===== config.mk =====
export PLATFORM = asap7
export DESIGN_NAME = mlp_arbiter
export DESIGN_NICKNAME = d
export VERILOG_FILES = /design/src/rtl/mlp_arbiter.sv
export SDC_FILE = /design/constraint.sdc
export NUM_CORES = 1
export LEC_CHECK = 0
export BUFFER_PORTS_ARGS = -buffer_cell BUFx2_ASAP7_75t_R
export CAP_MARGIN = 10
export CELL_PAD_IN_SITES_DETAIL_PLACEMENT = 0
export CELL_PAD_IN_SITES_GLOBAL_PLACEMENT = 1
export CORE_UTILIZATION = 43
export CORNER = BC
export DETAILED_ROUTE_END_ITERATION = 10
export PLACE_DENSITY = 0.92
export SYNTH_ARGS = -nofsm -noshare
export SYNTH_HDL_FRONTEND = slang
export SYNTH_SLANG_ARGS = --single-unit

===== constraint.sdc =====
# times in ps, capacitances in fF
create_clock -name clk_i -period 300 [get_ports clk_i]
set_input_delay 60 -clock clk_i [delete_from_list [all_inputs] [get_ports clk_i]]
set_output_delay 60 -clock clk_i [all_outputs]
set_load 0.5 [all_outputs]

===== src/rtl/mlp_arbiter.sv =====
// Round-robin arbiter that shares one MLP engine among NumReq requesters.
// It issues each winner's init/start command and routes result beats back to the owner.
module mlp_arbiter #(
    parameter int NumReq      = 4,
    parameter int ResultBeats = 256,
    localparam int IdW        = (NumReq > 1) ? $clog2(NumReq) : 1
) (
    input  logic              clk_i,
    input  logic              rst_ni,
    input  logic [NumReq-1:0] req_valid_i,
    input  logic [NumReq-1:0] req_init_i,
    output logic [NumReq-1:0] gnt_o,
    output logic [IdW-1:0]    gnt_id_o,
    output logic [NumReq-1:0] done_o,
    output logic [NumReq-1:0] res_valid_o,
    output logic [7:0]        res_idx_o,
    output logic              busy_o,
    output logic              protocol_err_o,
    output logic              init_valid_o,
    output logic              start_valid_o,
    input  logic              init_ready_i,
    input  logic              start_ready_i,
    input  logic              result_valid_i
);

    typedef enum logic [2:0] {
        StIdle,
        StIssue,
        StWaitInit,
        StWaitResult,
        StDone
    } state_e;

    state_e           state_q, state_d;
    logic [IdW-1:0]   winner_q, winner_d;
    logic [IdW-1:0]   rr_ptr_q, rr_ptr_d;
    logic             op_init_q, op_init_d;
    logic [7:0]       cnt_q, cnt_d;
    logic             perr_q, perr_d;

    logic             found;
    logic [IdW-1:0]   pick;
    logic [IdW-1:0]   idx;

    // NumReq is a power of two, so IdW-bit wraparound gives the modulo rotation.
    always_comb begin
        found = 1'b0;
        pick  = '0;
        idx   = '0;
        for (int unsigned i = 0; i < NumReq; i++) begin
            idx = rr_ptr_q + IdW'(i);
            if (!found && req_valid_i[idx]) begin
                found = 1'b1;
                pick  = idx;
            end
        end
    end

    always_comb begin
        state_d       = state_q;
        winner_d      = winner_q;
        rr_ptr_d      = rr_ptr_q;
        op_init_d     = op_init_q;
        cnt_d         = cnt_q;
        perr_d        = perr_q | (result_valid_i && (state_q != StWaitResult));
        gnt_o         = '0;
        done_o        = '0;
        res_valid_o   = '0;
        init_valid_o  = 1'b0;
        start_valid_o = 1'b0;

        if (state_q != StIdle) begin
            gnt_o[winner_q] = 1'b1;
        end

        case (state_q)
            StIdle: begin
                if (found) begin
                    winner_d  = pick;
                    op_init_d = req_init_i[pick];
                    state_d   = StIssue;
                end
            end
            StIssue: begin
                if (op_init_q) begin
                    init_valid_o = 1'b1;
                    if (init_ready_i) state_d = StWaitInit;
                end else begin
                    start_valid_o = 1'b1;
                    if (start_ready_i) state_d = StWaitResult;
                end
            end
            StWaitInit: begin
                if (init_ready_i) state_d = StDone;
            end
            StWaitResult: begin
                if (result_valid_i) begin
                    res_valid_o[winner_q] = 1'b1;
                    if (cnt_q == 8'(ResultBeats - 1)) begin
                        cnt_d   = '0;
                        state_d = StDone;
                    end else begin
                        cnt_d = cnt_q + 8'd1;
                    end
                end
            end
            StDone: begin
                done_o[winner_q] = 1'b1;
                rr_ptr_d         = winner_q + 1'b1;
                state_d          = StIdle;
            end
            default: state_d = StIdle;
        endcase
    end

    always_ff @(posedge clk_i or negedge rst_ni) begin
        if (!rst_ni) begin
            state_q   <= StIdle;
            winner_q  <= '0;
            rr_ptr_q  <= '0;
            op_init_q <= 1'b0;
            cnt_q     <= '0;
            perr_q    <= 1'b0;
        end else begin
            state_q   <= state_d;
            winner_q  <= winner_d;
            rr_ptr_q  <= rr_ptr_d;
            op_init_q <= op_init_d;
            cnt_q     <= cnt_d;
            perr_q    <= perr_d;
        end
    end

    assign gnt_id_o       = winner_q;
    assign res_idx_o      = cnt_q;
    assign busy_o         = (state_q != StIdle);
    assign protocol_err_o = perr_q;

endmodule


==> metrics, run 1 <==
status finished clean; WL per Instance 1.54 um; Synth-to-Final Area Change 27.5%; switching power 0.232 mW; number of maximum-capacitance violations 0; postcts setup bufs 0; endpoint class of the critical path output pin; register bit count reported by yosys 17; power density over cell area 26400 nW/um^2; total number of vias 1381; Internal Dissipation 0.349 mW; Reg2Reg Depth 5; worst-path cell chain INVx2 > AND4x2 > AND3x1 > BUFx2; combinational group share of total power 53.2%; yosys synthesis warning count 1; type of origin of the critical path register; Post-layout nets 197; Seq/Total Area, Yosys 37.4%; post-cts hold buffer count 0; number of instances in the synthesized netlist 130; worst-case vdd ir drop 0.00509 V; Bufs and invs on worst path 2; Die Y 8.33 um; clock-pin slew on the worst setup and hold paths 23 ps; Rel. slew slack 81.1%; DRC violations left 0; placer's final routability congestion estimate 0.531; PortBufs 38; Final setup violation count 0; setup repair after global routing missed its margin false; H-tree level count 1; setup slack, reg-to-reg 115 ps; proportion of total power due to net switching 40.0%; source of the worst register-to-register timing path state_q[1]$_DFFE_PN0P_; clock latency on the worst-skew pair 33 ps; number of rows created at floorplan 23; synthesized cell area 17.2 um^2; cell depth of the worst setup path 4; global-route wire length before repair 564 um; Leak Pwr 11.6 nW; largest net degree at the start of global routing 18; async set or reset register ratio after synthesis 100%; via count of the first global-routing pass 1358; antenna viol nets, final 0; crit path time final 246 ps; highest cell delay on the worst timing path 62 ps; hold violation total from the final report 0; Hold Crit Class input pin to async pin; clock group share of total power 11.0%; post-synthesis cell type count 32; TritonCTS clock tree done; Worst-Margin Slew 60.4 ps; diode insertion count for antenna repair 0; core region area 38.9 um^2; DRC violation total after the first TritonRoute iteration 29; WL final 352 um; DP HPWL 292 um; share of the clock period used by the worst path after layout 81.9%; max-slew violations 0; deepest clock path buffer count 2; cell family with most CP delay flip-flops; maximum operating frequency 4070 MHz; Sum Neg Setup Slack 0 ps; TritonCTS sink count 17; destination of the worst register-to-register timing path res_idx_o[3]$_DFFE_PN0P_; Worst EP arrival 186 ps; proportion of layout cells with a drive suffix above 1 42.6%; filler cell count in the final layout 220; effective utilization at floorplan 44.3%; root buffer selected by CTS BUFx2_ASAP7_75t_R; final core utilization 56.5%; Synth Flop Type DFFASRHQNx1_ASAP7_75t_R; Sequential Power Share 35.8%; area taken by multi-input logic gates 9.20 um^2; Chip Width 8.33 um; cells resized by post-CTS repair 0; type of the worst setup path register to output pin; Post-Synthesis Mean Instance Area 0.133 um^2; grt total ovfl 0; peak fanout along the critical path 7; combined global-route utilization of all metal layers 6.31%; first-pass detailed-route iteration total 2; Worst path slowest cell DFFASRHQNx1_ASAP7_75t_R; overall die area 69.4 um^2; register area 6.44 um^2; drt via density 6.03; number of top-level pins 39; total clock buffers created by CTS 3; power after layout 0.581 mW; clock tree skew after final layout 2.98 ps; data required time at the worst endpoint 240 ps
[final cells by class]
class / instances / area share, %
Tap cell: 46 / 6.10
Clock buffer: 4 / 2.06
Sequential cell: 17 / 29.3
Multi-Input combinational cell: 85 / 41.8
Tie cell: 17 / 3.38
Inverter: 22 / 4.71
Timing Repair Buffer: 38 / 12.6
[power groups by stage]
stage	clock network, mW	registers, mW	logic (mW)
final	0.0637	0.208	0.309
after global routing	0.0667	0.213	0.324
after CTS	0.0639	0.208	0.312
after detailed placement	0	0.211	0.310
after global placement	0	0.209	0.307
after floorplan	0	0.184	0.276
[Yosys cell counts (all sizes together) (2+ instances only)]
cell       number  area, um^2
AOI221          2       0.408
OAI21           5       0.583
XNOR2           6       0.991
AO221           2       0.292
NAND2           7       0.612
OR4             6       0.642
AND3            8       0.700
INV            22        1.04
AND2            9       0.787
OR2             4       0.379
OA211           4       0.467
DFFASRHQN      17        6.44
AO21            6       0.525
AOI21           3       0.350
BUF             5       0.525
AND4            5       0.554
OR3             7       0.744
OA21            4       0.408
NOR2            4       0.350
[state kept, by name, summed over array words and instances, names as in the netlist]
signal          count
state_q             3
protocol_err_o      1
rr_ptr_q            2
res_idx_o           8
gnt_id_o            2
op_init_q           1
[worst reg2reg max path, stage delays in order (launching register included)]
cell,delay (ps)
DFFASRHQNx1_ASAP7_75t_R,62
INVx2_ASAP7_75t_R,22
AND4x2_ASAP7_75t_R,37
NAND2x1_ASAP7_75t_R,15
OR3x1_ASAP7_75t_R,28
XNOR2x1_ASAP7_75t_R,10
[through the flow]
step                cell area [um^2]  hold slack [ps]  instances  setup WS, ps
global placement                21.5             45.6        225          95.9
detailed placement              21.5             46.1        225          93.3
finish                          22.0             29.1        229          54.3
floorplan                       17.9             43.1        146           114
CTS                             22.0             30.4        229          54.5
global route                    22.0             29.0        229          48.3
[layout by cell type, fill, tap and decap left out, types with 2 or more instances in the layout]
cell,n
AO221x1_ASAP7_75t_R,2
DFFASRHQNx1_ASAP7_75t_R,17
OR4x1_ASAP7_75t_R,4
OA211x2_ASAP7_75t_R,4
OAI21x1_ASAP7_75t_R,5
NAND2x1_ASAP7_75t_R,7
BUFx2_ASAP7_75t_R,41
OR3x1_ASAP7_75t_R,4
INVx2_ASAP7_75t_R,2
OR3x4_ASAP7_75t_R,3
AND4x2_ASAP7_75t_R,3
NOR2x1_ASAP7_75t_R,4
AOI221x1_ASAP7_75t_R,2
AOI21x1_ASAP7_75t_R,3
XNOR2x2_ASAP7_75t_R,4
TIEHIx1_ASAP7_75t_R,17
INVx1_ASAP7_75t_R,19
AND4x1_ASAP7_75t_R,2
OR2x2_ASAP7_75t_R,3
OR4x2_ASAP7_75t_R,2
AND2x2_ASAP7_75t_R,9
AND3x1_ASAP7_75t_R,8
AO21x1_ASAP7_75t_R,6
OA21x2_ASAP7_75t_R,4
XNOR2x1_ASAP7_75t_R,2
[cells by family (layout without fill, tap and decap cells)]
group,count (synthesis),count (layout),synth area share [%]
AO/OA/AOI/OAI,27,27,18.3
flip-flops,17,17,37.4
other,1,17,0.254
buffers and inverters,27,64,9.04
XOR/XNOR,6,6,5.75
AND/OR/NAND/NOR,52,52,29.2
[metal layers]
| metal | up-vias | routed length [um] | part of all wire (%) | track usage (%) |
|---|---|---|---|---|
| M1 | 529 | - | - | - |
| M2 | 733 | 121 | 34 | 12.9 |
| M3 | 95 | 165 | 47 | 12.7 |
| M4 | 24 | 42 | 12 | 2.54 |
| M5 | 0 | 22 | 6.3 | 2.73 |
| M6 | 0 | 0 | 0 | 0 |
| M7 | - | 0 | 0 | 0 |
[worst max-delay path by stage]
stage	startpoint	to
finish	state_q[1]$_DFFE_PN0P_	res_valid_o[1]
global route	state_q[0]$_DFFE_PN0P_	gnt_o[0]
CTS	state_q[0]$_DFFE_PN0P_	res_valid_o[1]
detailed placement	state_q[0]$_DFFE_PN0P_	gnt_o[3]
global placement	state_q[0]$_DFFE_PN0P_	gnt_o[0]
floorplan	state_q[1]$_DFFE_PN0P_	res_valid_o[1]
Power figures use the tool's default switching activity.
==> run 2: changes to the inputs <==
- CORE_UTILIZATION: 43 -> 36
- PLACE_DENSITY: 0.92 -> 0.83
- clock period: 300 -> 210 ps (I/O delays scaled with it)
==> run 2 against run 1 <==
  * Critical path depth stayed put
  * Die area is 15% higher
  * Register-to-register slack worse by 97 ps
  * Sequential cell count is the same
  * Global-route usage is 0.46 points lower
  * Worst hold slack got worse by 16 ps
  * First-iteration DRC count shrank 83%
  * Non-clock buffer count rose by 10
  * Routed wire length increased by 4.3%
  * Sequential share of layout area fell by 1.5 points
  * Worst setup slack got worse by 51 ps
  * Combinational power rose by 67%
  * Critical endpoint is now gnt_o[3]
  * Largest cell class unchanged
  * Largest power group unchanged
==> metrics, run 2 (same netlist as run 1, synthesis figures left out) <==
status finished clean (unchanged); antenna viol nets, final 0 (unchanged); WL per Instance 1.51 um (was 1.54 um); total clock buffers created by CTS 3 (unchanged); Leak Pwr 12.8 nW (was 11.6 nW); type of the worst setup path register to output pin (unchanged); placer's final routability congestion estimate 0.554 (was 0.531); TritonCTS sink count 17 (unchanged); share of the clock period used by the worst path after layout 98.6%; clock-pin slew on the worst setup and hold paths 23 ps (about the same); proportion of layout cells with a drive suffix above 1 46.6% (was 42.6%); TritonCTS clock tree done (unchanged); combined global-route utilization of all metal layers 5.85% (was 6.31%); cell family with most CP delay flip-flops (unchanged); root buffer selected by CTS BUFx2_ASAP7_75t_R (unchanged); final core utilization 50.1% (was 56.5%); Worst EP arrival 165 ps (was 186 ps); maximum operating frequency 4830 MHz; WL final 367 um (was 352 um); DRC violations left 0 (unchanged); Rel. slew slack 82.3% (was 81.1%); crit path time final 207 ps; power after layout 0.891 mW (was 0.581 mW); Chip Width 8.92 um (was 8.33 um); clock tree skew after final layout 2.86 ps (was 2.98 ps); number of top-level pins 39 (unchanged); Reg2Reg Depth 6 (was 5); Worst-Margin Slew 56.8 ps (was 60.4 ps); worst-case vdd ir drop 0.00697 V (was 0.00509 V); core region area 46.3 um^2 (was 38.9 um^2); cell depth of the worst setup path 4 (unchanged); Sum Neg Setup Slack 0 ps (unchanged); Post-layout nets 207 (was 197); source of the worst register-to-register timing path state_q[0]$_DFFE_PN0P_ (was state_q[1]$_DFFE_PN0P_); source of the critical timing path state_q[2]$_DFFE_PN0P_ (was state_q[1]$_DFFE_PN0P_); M2 Wirelength 140 um (was 121 um); Bufs and invs on worst path 2 (unchanged); peak fanout along the critical path 6 (was 7); grt total ovfl 0 (unchanged); Worst path slowest cell DFFASRHQNx1_ASAP7_75t_R (unchanged); highest signal layer in the routed design M5 (unchanged); capturing element of the worst setup path gnt_o[3] (was res_valid_o[1]); type of origin of the critical path register (unchanged); M3 wire length 172 um (was 165 um); destination of the worst register-to-register timing path res_idx_o[7]$_DFFE_PN0P_ (was res_idx_o[3]$_DFFE_PN0P_); commonest non-fill, non-tap cell in the layout BUFx2_ASAP7_75t_R (unchanged); length of routed M4 wiring 35 um (was 42 um); DRC violation total after the first TritonRoute iteration 5 (was 29); Cells after DPL 230 (was 225); power density over cell area 38400 nW/um^2 (was 26400 nW/um^2); Hold Crit Class input pin to async pin (unchanged); worst-path cell chain INVx4 > OR3x2 > AND2x2 > BUFx3 (was INVx2 > AND4x2 > AND3x1 > BUFx2); drt via density 5.69 (was 6.03); H-tree level count 1 (unchanged); data required time at the worst endpoint 168 ps (was 240 ps); setup repair after global routing missed its margin true (was false); hold violation total from the final report 0 (unchanged); global-route wire length before repair 592 um (was 564 um); total number of vias 1382 (was 1381); setup slack, reg-to-reg 18 ps (was 115 ps); via count of the first global-routing pass 1349 (was 1358); Synth-to-Final Area Change 34.6% (was 27.5%); largest net degree at the start of global routing 18 (unchanged); Finished Layout Cells 243 (was 229); Final setup violation count 0 (unchanged); number of rows created at floorplan 25 (was 23); placed standard-cell area 21.7 um^2 (was 21.5 um^2); first-pass detailed-route iteration total 2 (unchanged); total non-filler cell area in the finished layout 23.2 um^2 (was 22.0 um^2); highest cell delay on the worst timing path 57 ps (was 62 ps); DP HPWL 288 um (was 292 um); deepest clock path buffer count 2 (unchanged); leading cell types in the layout, fill and taps excluded BUFx2_ASAP7_75t_R (38), INVx1_ASAP7_75t_R (19), DFFASRHQNx1_ASAP7_75t_R (17), TIEHIx1_ASAP7_75t_R (17), BUFx3_ASAP7_75t_R (12) (was BUFx2_ASAP7_75t_R (41), INVx1_ASAP7_75t_R (19), DFFASRHQNx1_ASAP7_75t_R (17), TIEHIx1_ASAP7_75t_R (17), AND2x2_ASAP7_75t_R (9)); endpoint class of the critical path output pin (unchanged); PortBufs 38 (unchanged); diode insertion count for antenna repair 0 (unchanged); number of maximum-capacitance violations 0 (unchanged); Die Y 8.92 um (was 8.33 um); clock latency on the worst-skew pair 33 ps (about the same); overall die area 79.6 um^2 (was 69.4 um^2); effective utilization at floorplan 37.3% (was 44.3%); max FFs per register 8 (unchanged); max-slew violations 0 (unchanged)
run 2: final cells by class:
type                            count  area (um^2)
Tie cell                           17        0.744
Multi-Input combinational cell     85         9.33
Inverter                           22         1.04
Fill cell                         259         23.1
Clock buffer                        4        0.452
Tap cell                           50         1.46
Sequential cell                    17         6.44
Timing Repair Buffer               48         3.75
run 2: stage by stage:
stage / setup slack [ps] / hold slack, ps
after floorplan: 36.9 / 25.1
after global placement: 23.8 / 45.5
after detailed placement: 21.6 / 46.2
after CTS: 0.126 / 11.8
after global routing: -2.07 / 11.4
final: 2.88 / 12.6
run 2: report_power, final:
group          switching [mW]  internal (mW)  leakage [nW]
combinational           0.226          0.289          10.4
clock                  0.0394         0.0514         0.359
sequential             0.0790          0.205          2.02
total                   0.345          0.546          12.8
run 2: how the worst min path moves through the flow:
stage	start	endpoint	slack [ps]	cells past startpoint
4_1_cts	rst_ni	res_idx_o[1]$_DFFE_PN0P_	12	1
3_5_place_dp	protocol_err_o$_DFF_PN0_	protocol_err_o$_DFF_PN0_	46	2
6_report	rst_ni	res_idx_o[3]$_DFFE_PN0P_	13	1
2_1_floorplan	rst_ni	gnt_id_o[0]$_DFFE_PN0P_	25	0
5_1_grt	rst_ni	res_idx_o[1]$_DFFE_PN0P_	11	1
3_3_place_gp	res_idx_o[7]$_DFFE_PN0P_	res_idx_o[7]$_DFFE_PN0P_	46	2
run 2: routing by layer:
layer  track usage [%]  vias to the layer above
M7                   0                        -
M6                   0                        0
M5                2.53                        0
M4                2.78                       23
M3                11.2                       83
M2                12.2                      727
M1                   -                      549
run 2: timing repair:
| item | in CTS | in global routing |
|---|---|---|
| setup endpoints to repair | 13 | 12 |
| pin swaps | 0 | 4 |
| hold buffers | 0 | 0 |
| gates resized for setup | 2 | 4 |
| setup buffers | 3 | 6 |
| cloned | 0 | 0 |
